**src/rtl/opb_reg_share_arbiter_if.sv**
```systemverilog
// Bus bundle between fabric requesters and the shared simulink2ppc register pair.
interface opb_reg_share_arbiter_if #(
  parameter int unsigned N_REQ = 4
);
  logic [N_REQ-1:0]    req;
  logic [N_REQ*32-1:0] req_data;
  logic [N_REQ-1:0]    gnt;
  logic                sw_ack;
  logic [31:0]         user_data_out;
  logic [31:0]         status_out;

  // Requesters and software side drive this view.
  modport master (
    output req, req_data, sw_ack,
    input  gnt, user_data_out, status_out
  );

  // Arbiter view.
  modport slave (
    input  req, req_data, sw_ack,
    output gnt, user_data_out, status_out
  );
endinterface

```
**src/rtl/opb_reg_share_arbiter.sv**
```systemverilog
// Round-robin arbiter sharing one simulink2ppc register pair among N_REQ requesters.
// A granted word is held until software toggles sw_ack (after a minimum hold time)
// or until the optional ack timeout forces release.
module opb_reg_share_arbiter #(
  parameter int unsigned N_REQ       = 4,
  parameter int unsigned HOLD_CYCLES = 16,
  parameter int unsigned ACK_TIMEOUT = 65535
) (
  input  logic                          OPB_Clk,
  input  logic                          OPB_Rst,
  opb_reg_share_arbiter_if.slave        bus_io
);

  localparam int unsigned PtrW  = (N_REQ > 1) ? $clog2(N_REQ) : 1;
  localparam int unsigned HoldW = $clog2(HOLD_CYCLES + 1);
  localparam int unsigned ToW   = (ACK_TIMEOUT > 1) ? $clog2(ACK_TIMEOUT + 1) : 1;

  typedef enum logic [0:0] {StIdle, StWaitAck} state_e;

  state_e           state_q, state_d;
  logic [PtrW-1:0]  rr_ptr_q, rr_ptr_d;
  logic [15:0]      seq_q, seq_d;
  logic [6:0]       tcnt_q, tcnt_d;
  logic [HoldW-1:0] hold_cnt_q, hold_cnt_d;
  logic [ToW-1:0]   wait_cnt_q, wait_cnt_d;
  logic             ack_pend_q, ack_pend_d;
  logic             ack_prev_q;
  logic             ack_init_q;
  logic             valid_q, valid_d;
  logic [2:0]       src_id_q, src_id_d;
  logic [31:0]      data_q, data_d;
  logic [N_REQ-1:0] gnt_q, gnt_d;

  logic             sel_found;
  logic [2:0]       sel_idx;
  logic             ack_toggle;
  logic             ack_seen;
  logic             hold_done;
  logic             to_hit;

  // ack_prev is only meaningful after its first load following reset release.
  assign ack_toggle = ack_init_q && (bus_io.sw_ack != ack_prev_q);
  assign ack_seen   = ack_pend_q || ack_toggle;
  assign hold_done  = (hold_cnt_q >= HoldW'(HOLD_CYCLES - 1));
  assign to_hit     = (ACK_TIMEOUT != 0) && (wait_cnt_q >= ToW'(ACK_TIMEOUT - 1));

  // Circular search for the first active request starting at rr_ptr.
  always_comb begin
    sel_found = 1'b0;
    sel_idx   = '0;
    for (int k = 0; k < int'(N_REQ); k++) begin
      if (!sel_found && bus_io.req[(int'(rr_ptr_q) + k) % int'(N_REQ)]) begin
        sel_found = 1'b1;
        sel_idx   = 3'((int'(rr_ptr_q) + k) % int'(N_REQ));
      end
    end
  end

  // Next-state logic for the grant/hold/release FSM and its datapath.
  always_comb begin
    state_d    = state_q;
    rr_ptr_d   = rr_ptr_q;
    seq_d      = seq_q;
    tcnt_d     = tcnt_q;
    hold_cnt_d = hold_cnt_q;
    wait_cnt_d = wait_cnt_q;
    ack_pend_d = ack_pend_q;
    valid_d    = valid_q;
    src_id_d   = src_id_q;
    data_d     = data_q;
    gnt_d      = '0;

    unique case (state_q)
      StIdle: begin
        // Toggles seen here only advance ack_prev; they never pre-ack the next word.
        if (sel_found) begin
          data_d     = bus_io.req_data[32*sel_idx +: 32];
          src_id_d   = sel_idx;
          seq_d      = seq_q + 16'd1;
          valid_d    = 1'b1;
          gnt_d      = N_REQ'(1) << sel_idx;
          rr_ptr_d   = PtrW'((int'(sel_idx) + 1) % int'(N_REQ));
          hold_cnt_d = '0;
          wait_cnt_d = '0;
          ack_pend_d = 1'b0;
          state_d    = StWaitAck;
        end
      end
      StWaitAck: begin
        if (hold_cnt_q < HoldW'(HOLD_CYCLES)) hold_cnt_d = hold_cnt_q + HoldW'(1);
        if ((ACK_TIMEOUT != 0) && (wait_cnt_q < ToW'(ACK_TIMEOUT))) begin
          wait_cnt_d = wait_cnt_q + ToW'(1);
        end
        if (ack_toggle) ack_pend_d = 1'b1;

        if (hold_done && ack_seen) begin
          valid_d = 1'b0;
          state_d = StIdle;
        end else if (to_hit && !ack_seen) begin
          // Forced release; an ack in the same cycle would have taken the branch above.
          valid_d = 1'b0;
          state_d = StIdle;
          if (tcnt_q != 7'h7F) tcnt_d = tcnt_q + 7'd1;
        end
      end
      default: state_d = StIdle;
    endcase
  end

  // State and datapath registers with asynchronous active-low reset.
  always_ff @(posedge OPB_Clk or negedge OPB_Rst) begin
    if (!OPB_Rst) begin
      state_q    <= StIdle;
      rr_ptr_q   <= '0;
      seq_q      <= '0;
      tcnt_q     <= '0;
      hold_cnt_q <= '0;
      wait_cnt_q <= '0;
      ack_pend_q <= 1'b0;
      ack_prev_q <= 1'b0;
      ack_init_q <= 1'b0;
      valid_q    <= 1'b0;
      src_id_q   <= '0;
      data_q     <= '0;
      gnt_q      <= '0;
    end else begin
      state_q    <= state_d;
      rr_ptr_q   <= rr_ptr_d;
      seq_q      <= seq_d;
      tcnt_q     <= tcnt_d;
      hold_cnt_q <= hold_cnt_d;
      wait_cnt_q <= wait_cnt_d;
      ack_pend_q <= ack_pend_d;
      ack_prev_q <= bus_io.sw_ack;
      ack_init_q <= 1'b1;
      valid_q    <= valid_d;
      src_id_q   <= src_id_d;
      data_q     <= data_d;
      gnt_q      <= gnt_d;
    end
  end

  // Register outputs straight onto the bus.
  always_comb begin
    bus_io.gnt           = gnt_q;
    bus_io.user_data_out = data_q;
    bus_io.status_out    = {valid_q, tcnt_q, 5'b0, src_id_q, seq_q};
  end

endmodule

```
**src/flat_wrapper.sv**
```systemverilog
// flat-port wrapper written by rule: the top's interface ports become plain ports
module opb_reg_share_arbiter_flat 
#(
  parameter int unsigned N_REQ       = 4,
  parameter int unsigned HOLD_CYCLES = 16,
  parameter int unsigned ACK_TIMEOUT = 65535
)
  (OPB_Clk, OPB_Rst, bus_io_req, bus_io_req_data, bus_io_sw_ack, bus_io_gnt, bus_io_user_data_out, bus_io_status_out);
  opb_reg_share_arbiter_if #(.N_REQ(N_REQ)) bus_io_i ();
  input  logic OPB_Clk;
  input  logic OPB_Rst;
  input wire logic [$bits(bus_io_i.req)-1:0] bus_io_req;
  input wire logic [$bits(bus_io_i.req_data)-1:0] bus_io_req_data;
  input wire logic [$bits(bus_io_i.sw_ack)-1:0] bus_io_sw_ack;
  output wire logic [$bits(bus_io_i.gnt)-1:0] bus_io_gnt;
  output wire logic [$bits(bus_io_i.user_data_out)-1:0] bus_io_user_data_out;
  output wire logic [$bits(bus_io_i.status_out)-1:0] bus_io_status_out;
  assign bus_io_i.req = bus_io_req;
  assign bus_io_i.req_data = bus_io_req_data;
  assign bus_io_i.sw_ack = bus_io_sw_ack;
  assign bus_io_gnt = bus_io_i.gnt;
  assign bus_io_user_data_out = bus_io_i.user_data_out;
  assign bus_io_status_out = bus_io_i.status_out;
  opb_reg_share_arbiter #(.N_REQ(N_REQ), .HOLD_CYCLES(HOLD_CYCLES), .ACK_TIMEOUT(ACK_TIMEOUT)) u_core (.OPB_Clk(OPB_Clk), .OPB_Rst(OPB_Rst), .bus_io(bus_io_i));
endmodule
```
**config.mk**
```make
export PLATFORM = asap7
export DESIGN_NAME = opb_reg_share_arbiter_flat
export DESIGN_NICKNAME = d
export VERILOG_FILES = /design/src/rtl/opb_reg_share_arbiter_if.sv /design/src/rtl/opb_reg_share_arbiter.sv /design/src/flat_wrapper.sv
export SDC_FILE = /design/constraint.sdc
export NUM_CORES = 1
export LEC_CHECK = 0
export ABC_CLOCK_PERIOD_IN_PS = 280
export BUFFER_PORTS_ARGS = -buffer_cell BUFx2_ASAP7_75t_R
export CAP_MARGIN = 15
export CELL_PAD_IN_SITES_DETAIL_PLACEMENT = 2
export CELL_PAD_IN_SITES_GLOBAL_PLACEMENT = 2
export CORE_UTILIZATION = 34
export CORNER = BC
export CTS_BUF_LIST = BUFx8_ASAP7_75t_R
export DETAILED_ROUTE_END_ITERATION = 10
export GPL_ROUTABILITY_DRIVEN = 0
export GPL_TIMING_DRIVEN = 0
export PLACE_DENSITY = 0.95
export SLEW_MARGIN = 15
export SYNTH_ARGS = -nofsm -noshare
export SYNTH_HDL_FRONTEND = slang
export SYNTH_SLANG_ARGS = --single-unit
```
**constraint.sdc**
```tcl
# times in ps, capacitances in fF
create_clock -name OPB_Clk -period 280 [get_ports OPB_Clk]
set_input_delay 28 -clock OPB_Clk [delete_from_list [all_inputs] [get_ports OPB_Clk]]
set_output_delay 28 -clock OPB_Clk [all_outputs]
set_load 0.5 [all_outputs]
```
Word level (Yosys, flattened, before mapping)
Cells that the tools add are included.

Flip-flop bits (word level): 90. Latch bits: 0. RAM bits: 0. Memory bits (read-only): 0. Input bits: 135. Output and inout port bits: 68. Logic and storage cells: 101. Memories kept: 0.

Add/sub/neg operators: 8. $mul: 0. Divide/modulo/power cells: 0. Magnitude comparators: 8. Eq/ne operators: 7. Shift operators: 2. Mux-type cells: 38. Bitwise operators: 5. Reduce and logical (&&, ||, !) cells: 20.

Operators with widths (number): 128-bit by 9-bit variable part select with 32-bit output (1); 16-bit by 1-bit adder with 16-bit output (second input constant) (2); 16-bit two-way mux (2); 16-bit case mux with 2 select lines (1); 1-bit two-way mux (19); 16-bit >= comparator (second input constant) (1); 16-bit < comparator (second input constant) (1); 3-bit by 4-bit < comparator with 1-bit output (second input constant) (3); 5-bit two-way mux (2); 5-bit case mux with 2 select lines (1); 2-bit AND reduction (5); 3-bit two-way mux (3); 1-bit binary-select mux with 2-bit select (4); 4-bit two-way mux (2); 7-bit by 1-bit adder with 7-bit output (second input constant) (1); 7-bit inequality test (second input constant) (1); 1-bit logical AND (6); 2-bit inequality test (second input constant) (3); 1-bit case mux with 2 select lines (3); 2-bit OR reduction (3); 5-bit by 1-bit adder with 5-bit output (second input constant) (1); 5-bit by 4-bit >= comparator with 1-bit output (second input constant) (1); 5-bit < comparator (second input constant) (1); 2-bit by 1-bit adder with 2-bit output (second input constant) (2); 12 further kinds (19).

Depth between registers and ports, before layout
Depth after elaboration: 17. Gate-level depth with buffers: 8. Depth with buffers taken out: 5.

Least setup slack after synthesis
No wires, ideal clock.

Path type: register to register. From: register u_core.wait_cnt_q[8]. To: register u_core.tcnt_q[4]. Library setup time: 15.2 ps. Data arrival time: 215.6 ps. Data required time: 264.8 ps. Slack: 49.2 ps. Cell stages (with the launch flop): 7. Path buffers: 1. Clock period less this slack: 230.8 ps. Cells stage by stage: DFFASRHQNx1 > OR4x2 > OR4x1 > OR5x1 > BUFx3 > OR5x1 > XNOR2x1.

Longest elaborated chain between the ends: 3.

RTL lines: start: declaration (RTL line opb_reg_share_arbiter.sv:25) `logic [ToW-1:0] wait_cnt_q, wait_cnt_d;`; start signal: assignment (RTL line opb_reg_share_arbiter.sv:132) `wait_cnt_q <= wait_cnt_d;`; 16-bit >= comparator (RTL line opb_reg_share_arbiter.sv:45) `assign to_hit = (ACK_TIMEOUT != 0) && (wait_cnt_q >= ToW'(ACK_TIMEOUT - 1));`; 1-bit logical AND (RTL line opb_reg_share_arbiter.sv:99) `end else if (to_hit && !ack_seen) begin`; 4-bit AND reduction (no line); end signal: assignment (RTL line opb_reg_share_arbiter.sv:130) `tcnt_q <= tcnt_d;`; end: declaration (RTL line opb_reg_share_arbiter.sv:23) `logic [6:0] tcnt_q, tcnt_d;`.

Every way passes these cells. A chain may end at the register's enable or synchronous reset.

Worst setup path in the final report
Ends and elaborated chain as after synthesis.

==> results.py <==
metrics = {
    "status": {
        "outcome": "complete, no violations",
    },
    "power": {
        "irDropWorstVdd_uv": 5610,
        "p_int_mw": 1.44,
        "p_leak_nw": 52.7,
        "cellPowerDensity_nw_per_um2": 21900,
        "clock_power_share_pct": 15.1,
        "combinationalPowerShare_pct": 49.9,
        "pwr-share-seq_pct": 35.0,
        "p_switching_uw": 840,
        "netSwitchingFraction_pct": 36.8,
    },
    "die": {
        "dieHeight_microns": 17.3,
        "core_sq_um": 230,
        "die_x_microns": 17.3,
        "design.die.area_sq_um": 298,
        "num_rows": 56,
        "start_util_pct": 34.4,
        "io_pins": 203,
    },
    "grt": {
        "grt_usage_pct": 9.70,
        "grt_pass1_wl_microns": 3690,
        "overflow": 0,
        "grt_pass1_vias": 6811,
        "grt_max_degree": 33,
    },
    "yosys": {
        "synth.distinct_cells": 35,
        "yosysTopAreaCellShare_pct": 42.6,
        "ys_ff_latch": 89,
        "ys_seq_area_share_pct": 42.6,
        "yosysTopAreaCell": "DFFASRHQNx1",
        "syn_inst": 558,
        "postSynthAreaPerCell_sq_um": 0.142,
        "synthTopCellsByArea": "DFFASRHQNx1 (43%), AO221x1 (12%), AND2x2 (8.3%), OA211x2 (4.7%), INVx1 (4.6%)",
        "synth_area_sq_um": 79.2,
        "ys_warn_count": 1,
    },
    "timing": {
        "hold_viol_final": 0,
        "setup_viol": 0,
        "clock_skew_ps": 2.51,
        "period_needed_ps": 243,
        "drv_slew": 0,
        "slew-limit-headroom_pct": 78.9,
        "fin_crit_sh_pct": 86.8,
        "fmaxAchievable_ghz": 4.11,
        "setup-tns-final_ps": 0,
        "setup_slack_ps": 37.0,
        "rsz0062_at_grt": "no",
        "tightest_slew_ps": 67.5,
    },
    "flow_run": {
        "drv_cap": 0,
    },
    "placement": {
        "dp_worst_setup_slack_ps": 39.5,
        "dpl.hpwl_microns": 1910,
        "io_buffers": 196,
        "dp.cells": 963,
    },
    "hold_path": {
        "holdCritPathClass": "in -> async",
    },
    "cts": {
        "clk_pin_slew_ps": 14,
        "post-cts-setup-buffer-count": 0,
        "numCtsBuffers": 9,
        "clock_sinks": 89,
        "clockBufferDepth": 2,
        "htreeDepth": 3,
        "cts_root_buffer": "BUFx8",
        "cts_tree": "done",
        "clk_latency_ps": 42,
    },
    "worst_setup_path": {
        "worst_setup_path_start_kind": "register",
        "cp.arrival_ps": 271,
        "path_max_fanout": 6,
        "path_class": "reg -> reg",
        "end_kind": "register",
        "critPathRequiredTime_ps": 308,
    },
    "drt": {
        "first_pass_iters": 5,
        "wire_per_inst_microns": 2.43,
        "ant_nets": 0,
        "via_count": 6814,
        "viasPerCell": 6.93,
        "finalWirelength_microns": 2390,
        "drtIter0Drc": 276,
        "drc": 0,
    },
    "finish": {
        "antennaDiodeCount": 0,
        "area_growth_pct": 31.6,
        "fin_cells": 983,
        "fin_util_pct": 45.3,
        "layout-drive-gt1-share_pct": 47.5,
        "finalNetCount": 1001,
    },
}
stage by stage:
stage / area (sq um) / power [mW] / hold WS (ps)
after global placement: 101 / 1.92 / 30.8
after detailed placement: 102 / 1.95 / 27.2
after CTS: 104 / 2.29 / 2.37
after floorplan: 83.3 / 1.61 / 11.1
final: 104 / 2.28 / 3.85
after global routing: 104 / 2.37 / 2.28
timing repair:
action | CTS | global route
resized for setup | 0 | 0
hold buffers | 4 | 0
endpoints found under the hold margin | 18 | 0
state kept, by name (all words and copies together), names as in the netlist:
signal and cells:
u_core.state_q 1, u_core.seq_q 16, u_core.valid_q 1, u_core.rr_ptr_q 2
u_core.bus_io.user_data_out 32, u_core.ack_prev_q 1, u_core.ack_pend_q 1, u_core.ack_init_q 1
u_core.src_id_q 2, u_core.bus_io.gnt 4, u_core.wait_cnt_q 16, u_core.hold_cnt_q 5
u_core.tcnt_q 7
layout by cell type, fill, tap and decap left out, types with 4 or more instances in the layout:
cell         synthesis  routed
TIEHIx1              1      90
AND2x2              75      75
AOI21x1              4       4
OA21x2               8       8
NOR2x1              14      14
OA211x2             32      32
AO221x1             67      67
BUFx2               44     244
OR4x1               10      10
AND3x1              14      14
OAI21x1             10      10
INVx1               84      84
XNOR2x2             15      15
AND4x1               4       4
OR5x1                7       7
OR2x2                6       6
TIELOx1              1       6
NAND2x1             11      11
AO21x1              15      15
OR3x1               15      15
DFFASRHQNx1         89      89
BUFx8                0       9
path summary, 6_finish.rpt:
| check | start | to | slack (ps) | depth (start not counted) |
|---|---|---|---|---|
| worst max-delay path | u_core.wait_cnt_q[8] | u_core.tcnt_q[4] | 37 | 6 |
| worst min-delay path | OPB_Rst | u_core.bus_io.user_data_out[17] | 4 | 3 |
| worst max register to register | u_core.wait_cnt_q[8] | u_core.tcnt_q[4] | 37 | 6 |
| worst min register to register | u_core.wait_cnt_q[7] | u_core.wait_cnt_q[7] | 39 | 1 |
| max in group asynchronous | OPB_Rst | u_core.seq_q[10] | 199 | 5 |
| min in group OPB_Clk | bus_io_sw_ack | u_core.ack_prev_q | 9 | 3 |
routing by layer:
metal,global-route usage [%],vias up,routed length [microns]
M3,18.6,481,1090
M2,21.2,3666,863
M6,0,2,0
M5,5.08,2,204
M4,3.02,176,230
M1,-,2487,-
M7,0,-,0
final cells by class:
| cell class | instances | area [sq um] |
|---|---|---|
| clock inverters | 7 | 0.539 |
| repair buffers | 203 | 15.5 |
| multi-input cells | 336 | 38.2 |
| well taps | 112 | 3.27 |
| flip-flops and latches | 89 | 33.7 |
| inverters | 84 | 3.67 |
| fillers | 1538 | 126 |
| plain buffers | 47 | 3.47 |
| clock buffers | 9 | 1.57 |
| tie cells | 96 | 4.20 |
worst max-delay path, cell delays in order, from the launching register on:
cell and delay [ps]:
DFFASRHQNx1 57, OR4x2 45, OR4x1 28, OR5x1 32
BUFx3 18, OR5x1 37, XNOR2x1 10
logic make-up (layout without fill, tap and decap cells):
kind of cell	count (synthesis)	count (layout)	share of synthesized area [%]
compound gates	150	150	24.7
xor+xnor	21	21	4.31
buf+inv	131	350	9.02
simple gates	165	165	19.3
other cells	2	96	0.110
flops	89	89	42.6
Yosys cell counts:
cell type     n
AND2x2       75
AND3x1       14
AND4x1        4
AND5x1        2
AO211x2       2
AO21x1       15
AO221x1      67
AO31x2        1
AO32x1        3
AOI21x1       4
AOI221x1      1
AOI22x1       3
BUFx2        44
BUFx3         3
DFFASRHQNx1  89
INVx1        84
NAND2x1      11
NOR2x1       14
NOR3x1        3
OA211x2      32
OA21x2        8
OA22x2        2
OAI21x1      10
OAI22x1       2
OR2x2         6
OR3x1        15
OR3x4         1
OR4x1        10
OR4x2         3
OR5x1         7
TIEHIx1       1
TIELOx1       1
XNOR2x1       3
XNOR2x2      15
XOR2x2        3
power groups by stage:
stage	logic [mW]	clock network, mW	registers (mW)
final	1.14	0.344	0.798
after global routing	1.20	0.363	0.810
after CTS	1.14	0.347	0.800
after detailed placement	1.14	0	0.810
after global placement	1.12	0	0.807
after floorplan	0.819	0	0.794
No activity file was read; power rests on OpenSTA's default activity.
